### src/rtl/rr_arbiter_4way.sv
// -----------------------------------------------------------------------------
// rr_arbiter_4way
//   Round-robin arbiter that shares one resource among four requesters. The
//   grant is a registered one-hot enable plus a 2-bit owner index. The grant is
//   held until one of three things happens: the owner releases it, the owner
//   drops its request, or the optional hold limit expires. After every grant
//   there is exactly one idle turnaround cycle (GAP) before the next owner.
//
// Parameters
//   MAX_HOLD       maximum consecutive BUSY cycles per grant (0 = unlimited)
//   CNT_W          hold-counter width, 2**CNT_W must exceed MAX_HOLD
//
// Ports
//   clock_i        rising-edge clock
//   reset_n_i      synchronous reset, active low
//   req_i[3:0]     level request per requester, held until served
//   release_i      owner finished; only looked at while BUSY
//   grant_o[3:0]   one-hot grant, 4'b0000 when nobody owns the resource
//   grant_idx_o    index of the owner, meaningful only when grant_valid_o=1
//   grant_valid_o  high exactly while a grant is active (state BUSY)
//   timeout_o      one-cycle pulse: grant was revoked by the hold limit alone
// -----------------------------------------------------------------------------
module rr_arbiter_4way #(
    parameter int MAX_HOLD = 16,
    parameter int CNT_W    = 5
) (
    input  logic       clock_i,
    input  logic       reset_n_i,
    input  logic [3:0] req_i,
    input  logic       release_i,
    output logic [3:0] grant_o,
    output logic [1:0] grant_idx_o,
    output logic       grant_valid_o,
    output logic       timeout_o
);

    typedef enum logic [1:0] {
        ST_IDLE = 2'd0,
        ST_BUSY = 2'd1,
        ST_GAP  = 2'd2
    } state_t;

    // Counter value seen in the last allowed BUSY cycle. Unused when the
    // limit is disabled, but kept well defined so the compare never wraps.
    localparam logic [CNT_W-1:0] HOLD_LAST =
        (MAX_HOLD == 0) ? '0 : CNT_W'(MAX_HOLD - 1);

    state_t           state_q,       state_d;
    logic [3:0]       grant_q,       grant_d;
    logic [1:0]       grant_idx_q,   grant_idx_d;
    logic             grant_valid_q, grant_valid_d;
    logic             timeout_q,     timeout_d;
    logic [CNT_W-1:0] hold_cnt_q,    hold_cnt_d;
    logic [1:0]       last_q,        last_d;

    logic [2:0]       pick;          // {found, index}
    logic             owner_done;
    logic             limit_hit;

    // Search last+1, last+2, last+3, last (mod 4); the first hit wins. The loop
    // runs from the lowest priority upward so the highest-priority hit is the
    // one left standing. 2'(4) wraps to 0, giving the "last" slot.
    function automatic logic [2:0] rr_pick(input logic [3:0] req,
                                           input logic [1:0] last);
        logic [2:0] res;
        logic [1:0] cand;
        res = 3'b000;
        for (int k = 4; k >= 1; k--) begin
            cand = last + 2'(k);
            if (req[cand]) begin
                res = {1'b1, cand};
            end
        end
        return res;
    endfunction

    always_comb begin
        pick       = rr_pick(req_i, last_q);
        owner_done = release_i || !req_i[grant_idx_q];
        limit_hit  = (MAX_HOLD != 0) && (hold_cnt_q == HOLD_LAST);
    end

    always_comb begin
        state_d       = state_q;
        grant_d       = grant_q;
        grant_idx_d   = grant_idx_q;
        last_d        = last_q;
        hold_cnt_d    = hold_cnt_q;
        timeout_d     = 1'b0;

        case (state_q)
            // IDLE and GAP arbitrate identically; GAP exists only so that the
            // previous owner's grant is guaranteed to be low for one cycle.
            ST_IDLE, ST_GAP: begin
                if (pick[2]) begin
                    state_d     = ST_BUSY;
                    grant_d     = 4'b0001 << pick[1:0];
                    grant_idx_d = pick[1:0];
                    hold_cnt_d  = '0;
                end else begin
                    state_d     = ST_IDLE;
                    grant_d     = 4'b0000;
                end
            end

            ST_BUSY: begin
                if (owner_done || limit_hit) begin
                    state_d   = ST_GAP;
                    grant_d   = 4'b0000;
                    last_d    = grant_idx_q;
                    // A voluntary exit in the same cycle masks the timeout.
                    timeout_d = limit_hit && !owner_done;
                end else if (hold_cnt_q != '1) begin
                    hold_cnt_d = hold_cnt_q + CNT_W'(1);
                end
            end

            default: begin
                state_d = ST_IDLE;
                grant_d = 4'b0000;
            end
        endcase

        grant_valid_d = (state_d == ST_BUSY);
    end

    always_ff @(posedge clock_i) begin
        if (!reset_n_i) begin
            state_q       <= ST_IDLE;
            grant_q       <= 4'b0000;
            grant_idx_q   <= 2'd0;
            grant_valid_q <= 1'b0;
            timeout_q     <= 1'b0;
            hold_cnt_q    <= '0;
            last_q        <= 2'd3;   // requester 0 is first in line
        end else begin
            state_q       <= state_d;
            grant_q       <= grant_d;
            grant_idx_q   <= grant_idx_d;
            grant_valid_q <= grant_valid_d;
            timeout_q     <= timeout_d;
            hold_cnt_q    <= hold_cnt_d;
            last_q        <= last_d;
        end
    end

    assign grant_o       = grant_q;
    assign grant_idx_o   = grant_idx_q;
    assign grant_valid_o = grant_valid_q;
    assign timeout_o     = timeout_q;

endmodule

### config.mk
export PLATFORM = ihp-sg13g2
export DESIGN_NAME = rr_arbiter_4way
export DESIGN_NICKNAME = d
export VERILOG_FILES = /design/src/rtl/rr_arbiter_4way.sv
export SDC_FILE = /design/constraint.sdc
export NUM_CORES = 1
export LEC_CHECK = 0
export BUFFER_PORTS_ARGS = -buffer_cell sg13g2_buf_2
export CORE_AREA = 18 18 81 84
export CTS_BUF_LIST = sg13g2_buf_4
export DETAILED_ROUTE_END_ITERATION = 8
export DIE_AREA = 0 0 99 102
export SLEW_MARGIN = 20
export SYNTH_ARGS = -nofsm -noshare
export SYNTH_HDL_FRONTEND = slang
export SYNTH_SLANG_ARGS = --single-unit
### constraint.sdc
create_clock -name clock_i -period 2.7 [get_ports clock_i]
set_clock_uncertainty 0.2 [all_clocks]
set_input_delay 0.27 -clock clock_i [delete_from_list [all_inputs] [get_ports clock_i]]
set_output_delay 0.27 -clock clock_i [all_outputs]
set_load 0.02 [all_outputs]
# Word-level counts from Yosys, hierarchy flattened
# Index checks and enable logic that the tools add are counted.
[op_classes]
add_sub_neg = 4
n_shift = 1
magnitude_cmp = 5
muxes = 24
n_eq_ne = 9
reduce_logical = 12
[op_table]
columns = ["operator", "n"]
rows = [
  ["$lt 2x3->1 const B", 5],
  ["$mux 5", 3],
  ["$mux 3", 4],
  ["$bmux 1 s2", 5],
  ["$pmux 5 s2", 1],
  ["$mux 4", 2],
  ["$ne 2x2->1 const B", 4],
  ["$pmux 4 s2", 1],
  ["$mux 1", 6],
  ["$add 5x1->5 const B", 1],
  ["$eq 5x4->1 const B", 1],
  ["$ne 5x5->1 const B", 1],
  ["$add 2x2->2 const B", 2],
  ["$eq 2x1->1 const B", 2],
  ["$pmux 2 s2", 1],
  ["$reduce_and 2->1", 2],
  ["$reduce_and 4->1", 1],
  ["$shl 1x2->4 const A", 1],
  ["$reduce_and 3->1", 1],
  ["$add 2x1->2 const B", 1],
  ["$eq 2x2->1 const B", 1],
  ["$logic_not 1->1", 2],
  ["$logic_not 2->1", 1],
  ["$logic_or 1x1->1", 2],
  ["4 further kinds", 4],
]
[totals]
out_inout_bits = 8
input_bits = 7
register_bits = 17
wordCells = 62

# Longest topological paths before layout
# Gate-level depths: netlist (run 1).
[logic_depth]
depth_word = 9
ltp_mapped = 5
depth_no_buf = 5

# Least setup slack after synthesis (run 1)
# No wires, ideal clock.
[synth_path]
path_type = "register to register"
from = "register grant_idx_q[1] (netlist: grant_idx_o[1])"
to = "register hold_cnt_q[1]"
setup_slack_ps = 1462
stages_incl_launch_ff = 6
setup_ps = 126
t_arrival_ps = 913
t_required_ps = 2374
n_path_buf = 0
synth_period_minus_slack_ps = 1238
path_cell_list = "dfrbpq_1 -> mux4_1 -> nand4_1 -> and2_1 -> o21ai_1 -> a21oi_1"
[synth_via]
elab_chain_len = 7
[synth_lines]
columns = ["item", "line", "source"]
rows = [
  ["from (decl)", "50", "logic [1:0] grant_idx_q, grant_idx_d;"],
  ["from (signal assigned)", "139", "grant_idx_q <= grant_idx_d;"],
  ["$bmux 1 s2", "79", "owner_done = release_i || !req_i[grant_idx_q];"],
  ["$mux 1 (not written as such)", "79", ""],
  ["$logic_not 1->1", "79", ""],
  ["$logic_or 1x1->1", "79", ""],
  ["$logic_or 1x1->1", "107", "if (owner_done || limit_hit) begin"],
  ["$ne 2x2->1 (no source line)", "--", ""],
  ["$reduce_and 4->1 (no source line)", "--", ""],
  ["to (signal assigned)", "142", "hold_cnt_q <= hold_cnt_d;"],
  ["to (decl)", "53", "logic [CNT_W-1:0] hold_cnt_q, hold_cnt_d;"],
]
# No other way between the ends. The select of a mux whose other input is x is not followed.
# A chain may end at the register's enable or synchronous reset.

# Worst setup path after layout (run 1)
# Ends and elaborated chain as after synthesis.

==> results.py, run 1 <==
metrics = {
    "logic_synthesis": {
        "ys_seq_area_share_pct": 52.2,
        "synth_top_area_share_pct": 52.2,
        "syn_inst": 90,
        "synth_cell_types": 24,
        "ys_warn_count": 1,
        "synth-seq-cells": 16,
        "netlist_area_um2": 1500,
        "synthTopCellsByArea": "dfrbpq_1, a21oi_1, nor2_1",
        "synth_largest_area_cell": "dfrbpq_1",
        "syn_area_per_cell_um2": 16.7,
    },
    "cts": {
        "cts_resized": 0,
        "clkLatencyLatePin_ns": 0.19,
        "tritoncts": "done",
        "clockRootBuffer": "buf_4",
        "numCtsBuffers": 5,
        "hold_buffers": 0,
        "cts_sinks": 16,
        "cts_setup_buffers": 0,
        "htree_levels": 2,
        "clk_pin_slew_ns": 0.04,
        "cts_buffer_depth": 2,
    },
    "grt": {
        "grt_use_total_pct": 4.16,
        "grt_first_pass_wirelength_um": 4350,
        "top_usage_layer": "Metal2",
        "overflow": 0,
        "grt_pass1_vias": 715,
        "use_metal4_pct": 0,
        "metal3_usage_pct": 6.06,
        "use_metal2_pct": 11.1,
        "grt_max_degree": 9,
        "antenna_found_initial": 0,
    },
    "run_status": {
        "run_status": "finished clean",
    },
    "cells_and_area": {
        "multi_input_area_um2": 682,
        "nFillCells": 248,
        "drive_above_1_share_pct": 18.4,
        "seqCellArea_um2": 784,
        "area_growth_pct": 21.0,
        "fin_nets": 134,
        "n_antenna_cell": 0,
    },
    "pwr": {
        "power.total_uw": 522,
        "vdd_drop_max_uv": 1190,
        "p_leak_nw": 143,
        "powerDensity_nw_per_um2": 287,
    },
    "worst_setup_path": {
        "critical_path_class": "flip-flop to flip-flop",
        "worstPathRequired_ns": 2.56,
        "start_kind": "flip-flop",
        "cp.arrival_ns": 1.15,
        "cp-end-kind": "flip-flop",
        "cp_max_fo": 4,
    },
    "timing": {
        "drv_slew": 0,
        "hold_viol_final": 0,
        "finalCritPeriodShare_pct": 47.8,
        "tightest_slew_ns": 0.257,
        "rsz0062_at_grt": "false",
        "fin_hold_ws_ns": 0.0780,
        "final.min_clock_period_ns": 1.29,
        "setup_tns_ns": 0,
        "clock.fmax_mhz": 775,
        "finalSetupViolCount": 0,
        "max_slew_margin_pct": 89.8,
        "drv_fanout": 0,
    },
    "route": {
        "ant_nets": 0,
        "vias_per_cell": 5.75,
        "wire_per_inst_um": 21.1,
        "drcViolationCount": 0,
        "drtIter0Drc": 66,
        "routed_wl_um": 2640,
        "first_pass_iters": 4,
        "route.vias.total": 719,
    },
    "die": {
        "die_w_um": 99,
        "floorplan.io_pins": 15,
        "rows": 17,
        "initial_core_util_pct": 37.4,
        "die_y_um": 102,
        "nWellTaps": 0,
        "die_area_um2": 10100,
        "core_area_um2": 4010,
    },
    "placed_design": {
        "port_buffers": 14,
        "dpl.hpwl_um": 2030,
        "gp_congestion": 0.461,
    },
    "worst_hold_path": {
        "min_path_type": "input port to flip-flop",
    },
    "run": {
        "drv_cap": 0,
    },
}
through the flow:
step / setup WS [ns] / util [%] / instances / instance area, um2
after global routing: 1.32 / 45.3 / 125 / 1820
after detailed placement: 1.34 / 43.5 / 120 / 1740
final: 1.41 / 45.3 / 125 / 1820
after global placement: 1.34 / 43.5 / 120 / 1740
after CTS: 1.41 / 45.3 / 125 / 1820
after floorplan: 1.46 / - / 105 / 1610
cell type report:
class,instances,area share (%)
Multi-Input combinational cell,68,37.6
Sequential cell,16,43.2
Tie cell,16,6.39
Inverter,5,1.50
Clock buffer,5,4.00
Timing Repair Buffer,15,7.39
final timing paths:
check | startpoint | cells past startpoint | slack (ns) | end
setup / recovery | grant_idx_o[1] | 5 | 1.41 | hold_cnt_q[1]
hold / removal | reset_n_i | 2 | 0.08 | last_q[1]
setup reg to reg | grant_idx_o[1] | 5 | 1.41 | hold_cnt_q[1]
hold reg to reg | hold_cnt_q[3] | 2 | 0.09 | hold_cnt_q[3]
cell usage after synthesis:
cell type / instances
nand2b_1: 3
a21oi_1: 12
nand3_1: 2
tiehi: 1
nand3b_1: 3
and3_1: 3
or3_1: 1
and3_2: 1
a22oi_1: 1
mux2_1: 1
xnor2_1: 1
o21ai_1: 6
nand4_1: 3
dfrbpq_1: 16
mux4_1: 1
a21o_1: 2
inv_1: 5
nor2_1: 9
nor2b_2: 2
nor3_1: 2
and2_1: 4
nor2_2: 1
nand2_1: 8
nor2b_1: 2
layer usage:
metal	routed length, um	share of wire [%]	up-vias
Metal1	-	-	381
Metal2	1470	56	321
Metal3	1100	42	17
Metal4	63	2.4	0
Metal5	0	0	-
sequential cells by signal, indices dropped and copies added (netlist names):
| signal | cells |
|---|---|
| grant_idx_o | 2 |
| grant_o | 4 |
| grant_valid_o | 1 |
| hold_cnt_q | 5 |
| last_q | 2 |
| state_q | 1 |
| timeout_o | 1 |
critical path, cell delays in order, from the launching register on:
cell and delay [ns]:
dfrbpq_1 0.22, mux4_1 0.24, nand4_1 0.19, and2_1 0.14
o21ai_1 0.10, a21oi_1 0.08
kinds of logic after synthesis:
| kind of cell | count (synthesis) | synth area share [%] |
|---|---|---|
| XOR/XNOR | 1 | 0.967 |
| flip-flops | 16 | 52.2 |
| AND/OR/NAND/NOR | 44 | 27.4 |
| buffers and inverters | 5 | 1.81 |
| multiplexers | 2 | 3.75 |
| other | 1 | 0.484 |
| AO/OA/AOI/OAI | 21 | 13.3 |
power breakdown:
group	switching, mW	internal (mW)
combinational	0.0329	0.0250
sequential	0.00811	0.334
clock	0.0541	0.0677
layout by cell type, fill, tap and decap left out, drive strengths merged, types with 3 or more instances in the layout:
| master | n |
|---|---|
| nand2b | 3 |
| dfrbpq | 16 |
| and3 | 4 |
| nor2b | 4 |
| nor2 | 10 |
| tiehi | 16 |
| and2 | 4 |
| inv | 5 |
| nand3b | 3 |
| buf | 20 |
| nand4 | 3 |
| a21oi | 12 |
| o21ai | 6 |
| nand2 | 8 |
Power figures use the tool's default switching activity.
==> run 2: changes to the inputs <==
clock period = 1.2 ns   (was 2.7 ns; I/O delays follow)
==> results.py, run 2 (same netlist as run 1, synthesis figures left out) <==
metrics = {
    "grt": {
        "use_metal4_pct": 0,
        "use_metal2_pct": 11.8,
        "grt_pass1_vias": 771,
        "antenna_found_initial": 0,
        "grt_first_pass_wirelength_um": 4650,
        "overflow": 0,
        "grt_use_total_pct": 4.44,
        "top_usage_layer": "Metal2",
        "grt_max_degree": 9,
        "metal3_usage_pct": 6.47,
    },
    "pwr": {
        "p_leak_nw": 131,
        "power.total_mw": 1.21,
        "powerDensity_nw_per_um2": 605,
        "vdd_drop_max_uv": 5870,
    },
    "cells_and_area": {
        "multi_input_area_um2": 715,
        "n_antenna_cell": 0,
        "nFillCells": 255,
        "regMostFlops": "hold_cnt_q",
        "largest_reg_flops": 5,
        "fin_nets": 150,
        "layout_common_cells": "buf_2, tiehi, dfrbpq_1, buf_1",
        "design_area_um2": 2000,
        "layout_commonest_cell": "buf_2",
        "seqCellArea_um2": 787,
        "area_growth_pct": 33.4,
        "drive_above_1_share_pct": 25.0,
    },
    "cts": {
        "clk_pin_slew_ns": 0.04,
        "htree_levels": 2,
        "cts_buffer_depth": 2,
        "cts_sinks": 16,
        "clkLatencyLatePin_ns": 0.18,
        "numCtsBuffers": 5,
        "clockRootBuffer": "buf_4",
        "tritoncts": "done",
    },
    "route": {
        "vias_per_cell": 5.33,
        "ant_nets": 0,
        "route.vias.total": 767,
        "drcViolationCount": 0,
        "routed_wl_um": 2900,
        "first_pass_iters": 4,
        "drtIter0Drc": 72,
        "wire_per_inst_um": 20.1,
    },
    "placed_design": {
        "dpl.hpwl_um": 2280,
        "dpl_cell_area_um2": 1820,
        "dp_slack_ns": -0.0598,
        "port_buffers": 14,
        "gp_congestion": 0.456,
    },
    "timing": {
        "tightest_slew_ns": 0.194,
        "setup_ws_ns": 0.0184,
        "drv_slew": 0,
        "max_slew_margin_pct": 92.2,
        "hold_viol_final": 0,
        "drv_fanout": 0,
        "rsz0062_at_grt": "true",
        "finalCritPeriodShare_pct": 98.5,
        "final.min_clock_period_ns": 1.18,
        "clock.fmax_mhz": 846,
        "fin_hold_ws_ns": 0.0959,
        "finalSetupViolCount": 0,
    },
    "die": {
        "die_y_um": 102,
        "core_area_um2": 4010,
        "rows": 17,
        "floorplan.io_pins": 15,
        "die_w_um": 99,
        "nWellTaps": 0,
        "die_area_um2": 10100,
        "initial_core_util_pct": 37.4,
    },
    "run": {
        "drv_cap": 0,
    },
    "worst_setup_path": {
        "cpPeakStageDelay_ns": 0.22,
        "path_cells": "mux4_1, nand4_1, buf_2, and2_1, o21ai_1, a21oi_1",
        "worstPathRequired_ns": 1.06,
        "cp_slowest_cell": "mux4_1",
        "cp_max_fo": 3,
        "critical_path_class": "flip-flop to flip-flop",
        "start_kind": "flip-flop",
        "cpLargestDelayFamily": "multiplexers",
        "path_buf_inv": 1,
        "cp-end-kind": "flip-flop",
        "cp.arrival_ns": 1.05,
    },
    "run_status": {
        "run_status": "finished clean",
    },
    "worst_hold_path": {
        "min_path_type": "input port to flip-flop",
    },
}
run 2: layer usage:
layer,share of wire (%),wire length (um),vias up
Metal1,-,-,417
Metal2,55,1590,338
Metal3,43,1240,12
Metal4,2.4,71,0
Metal5,0,0,-
run 2: final timing paths:
path,slack [ns],startpoint,cells past startpoint,end
setup / recovery,0.02,grant_idx_o[1],6,hold_cnt_q[1]
hold / removal,0.1,req_i[0],4,hold_cnt_q[3]
setup reg to reg,0.02,grant_idx_o[1],6,hold_cnt_q[1]
hold reg to reg,0.1,hold_cnt_q[4],1,hold_cnt_q[4]
run 2: layout make-up:
cell class / count / share of cell area (%)
Sequential cell: 16 / 39.3
Clock buffer: 5 / 3.63
Inverter: 5 / 1.36
Timing Repair Buffer: 31 / 13.3
Clock inverter: 3 / 0.816
Multi-Input combinational cell: 68 / 35.7
Tie cell: 16 / 5.80
run 2: power by group:
group | internal [mW] | switching, mW
Clock | 0.160 | 0.129
Sequential | 0.752 | 0.0130
Combinational | 0.0701 | 0.0872
Total | 0.982 | 0.229
run 2: repair_timing:
| action | in CTS | in global routing |
|---|---|---|
| pin swaps | 1 | 16 |
| hold buffers | 1 | 0 |
| setup buffers | 3 | 2 |
| setup endpoints to repair | 4 | 10 |
| gates resized for setup | 1 | 8 |
| endpoints found under the hold margin | 6 | 0 |
run 2: worst register-to-register path: stages (launching register included):
cell	delay, ns
dfrbpq_2	0.19
mux4_1	0.22
nand4_1	0.09
buf_2	0.11
and2_1	0.08
o21ai_1	0.10
a21oi_1	0.07
run 2: stage by stage:
step           setup TNS, ns  util [%]  std cells
6_report                   0      49.9        144
5_1_grt               -0.247      49.9        144
4_1_cts                    0      48.6        142
3_5_place_dp         -0.0873      45.3        130
3_3_place_gp               0      45.3        130
2_1_floorplan              0         -        105
==> run 3: changes to the inputs <==
CAP_MARGIN = 20   (was unset)
CELL_PAD_IN_SITES_DETAIL_PLACEMENT = 1   (was unset)
CELL_PAD_IN_SITES_GLOBAL_PLACEMENT = 2   (was unset)
CORE_AREA = unset   (was 18 18 81 84)
CORE_UTILIZATION = 37   (was unset)
DIE_AREA = unset   (was 0 0 99 102)
PLACE_DENSITY_LB_ADDON = 0.1   (was unset)
==> results.py, run 3 (same netlist as run 1, synthesis figures left out) <==
metrics = {
    "worst_hold_path": {
        "min_path_type": "input port to flip-flop",
    },
    "timing": {
        "tightest_slew_ns": 0.166,
        "clock.fmax_mhz": 823,
        "final.min_clock_period_ns": 1.22,
        "drv_fanout": 0,
        "finalSetupViolCount": 5,
        "max_slew_margin_pct": 93.4,
        "rsz0062_at_grt": "true",
        "setup_ws_ns": -0.0154,
        "hold_viol_final": 0,
        "finalCritPeriodShare_pct": 101,
        "drv_slew": 0,
    },
    "route": {
        "drtIter0Drc": 30,
        "ant_nets": 0,
        "vias_per_cell": 5.23,
        "drcViolationCount": 0,
        "routed_wl_um": 2960,
        "first_pass_iters": 4,
        "route.vias.total": 764,
        "wire_per_inst_um": 20.3,
    },
    "cells_and_area": {
        "drive_above_1_share_pct": 22.6,
        "n_antenna_cell": 0,
        "area_growth_pct": 33.6,
        "layout_commonest_cell": "buf_2",
        "largest_reg_flops": 5,
        "layout_common_cells": "buf_2, tiehi, dfrbpq_1, buf_1, a21oi_1",
        "fin_util_pct": 52.3,
        "fin_nets": 152,
        "regMostFlops": "hold_cnt_q",
        "design_area_um2": 2000,
    },
    "grt": {
        "grt_max_degree": 9,
        "antenna_found_initial": 0,
        "overflow": 0,
        "grt_pass1_vias": 802,
        "grt_first_pass_wirelength_um": 4950,
        "grt_use_total_pct": 4.95,
    },
    "die": {
        "rows": 16,
        "initial_core_util_pct": 39.2,
        "die_area_um2": 9740,
        "nWellTaps": 0,
        "floorplan.io_pins": 15,
        "core_area_um2": 3830,
        "die_y_um": 98.7,
        "die_w_um": 98.7,
    },
    "worst_setup_path": {
        "start_kind": "flip-flop",
        "cp_common_cell": "o21ai_1",
        "path_cells": "mux4_1, buf_1, nand2_2, o21ai_1, buf_2, and2_1, o21ai_1",
        "critical_path_class": "flip-flop to flip-flop",
        "cpPeakStageDelay_ns": 0.22,
        "worstPathRequired_ns": 1.07,
        "cp_max_fo": 5,
        "cp.arrival_ns": 1.09,
        "cp_slowest_cell": "mux4_1",
        "cp-end-kind": "flip-flop",
    },
    "run": {
        "drv_cap": 0,
    },
    "placed_design": {
        "dp_slack_ns": -0.0207,
        "gp_congestion": 0.459,
        "dpl.hpwl_um": 2360,
        "dpl_cell_area_um2": 1860,
        "port_buffers": 14,
    },
    "run_status": {
        "violations": "setup timing",
        "run_status": "finished, violations left",
    },
    "cts": {
        "htree_levels": 2,
        "clockRootBuffer": "buf_4",
        "clkLatencyLatePin_ns": 0.19,
        "cts_sinks": 16,
        "tritoncts": "done",
        "numCtsBuffers": 5,
        "clk_pin_slew_ns": 0.04,
        "cts_buffer_depth": 2,
    },
    "pwr": {
        "powerDensity_nw_per_um2": 609,
        "vdd_drop_max_uv": 3610,
        "p_leak_nw": 106,
    },
}
-- run 3: what timing repair did --
action                     4_1_cts  5_1_grt
hold endpoints to repair         6        0
setup endpoints to repair        4       11
pin swaps                        9        4
hold buffers                     1        0
setup buffers                    1        1
resized for setup                2        5
-- run 3: cell type report --
cell class | instances | area (um2)
timing repair buffer | 33 | 279
clock inverter | 3 | 16.3
clock buffer | 5 | 72.6
tie | 16 | 116
multi-input combinational | 68 | 708
sequential | 16 | 786
fill | 281 | 1830
inverter | 5 | 27.2
-- run 3: metal layers --
layer   track usage [%]  vias up  routed length [um]
Metal5                0        -                   0
Metal1                -      425                   -
Metal2             14.0      337                1770
Metal3             6.74        2                1180
Metal4                0        0                   5
-- run 3: worst max-delay path, delay by kind of cell, from the launching register on --
kind | cells | cell delay (ns)
AO/OA/AOI/OAI | 2 | 0.13
buffers and inverters | 2 | 0.20
flip-flops | 1 | 0.20
multiplexers | 1 | 0.22
AND/OR/NAND/NOR | 2 | 0.15
-- run 3: final timing paths --
path / start / endpoint / slack, ns / cells past startpoint
setup / recovery: grant_idx_o[1] / last_q[1] / -0.02 / 7
setup reg to reg: grant_idx_o[1] / last_q[1] / -0.02 / 7
hold reg to reg: hold_cnt_q[3] / hold_cnt_q[3] / 0.09 / 2
hold / removal: release_i / hold_cnt_q[0] / 0.07 / 6
-- run 3: per-stage QoR --
stage,TNS (ns),hold WS [ns],power (mW),cells
after floorplan,0,-0.0146,0.860,105
after global placement,0,0.0783,0.918,135
after detailed placement,-0.0390,0.0872,0.921,135
after CTS,-0.0233,0.0642,1.23,145
after global routing,-0.618,0.0972,1.28,146
final,-0.0455,0.0749,1.22,146
-- run 3: report_power, final --
group | internal, mW | switching [mW]
clock network | 0.160 | 0.137
logic | 0.0718 | 0.0890
registers | 0.751 | 0.0113
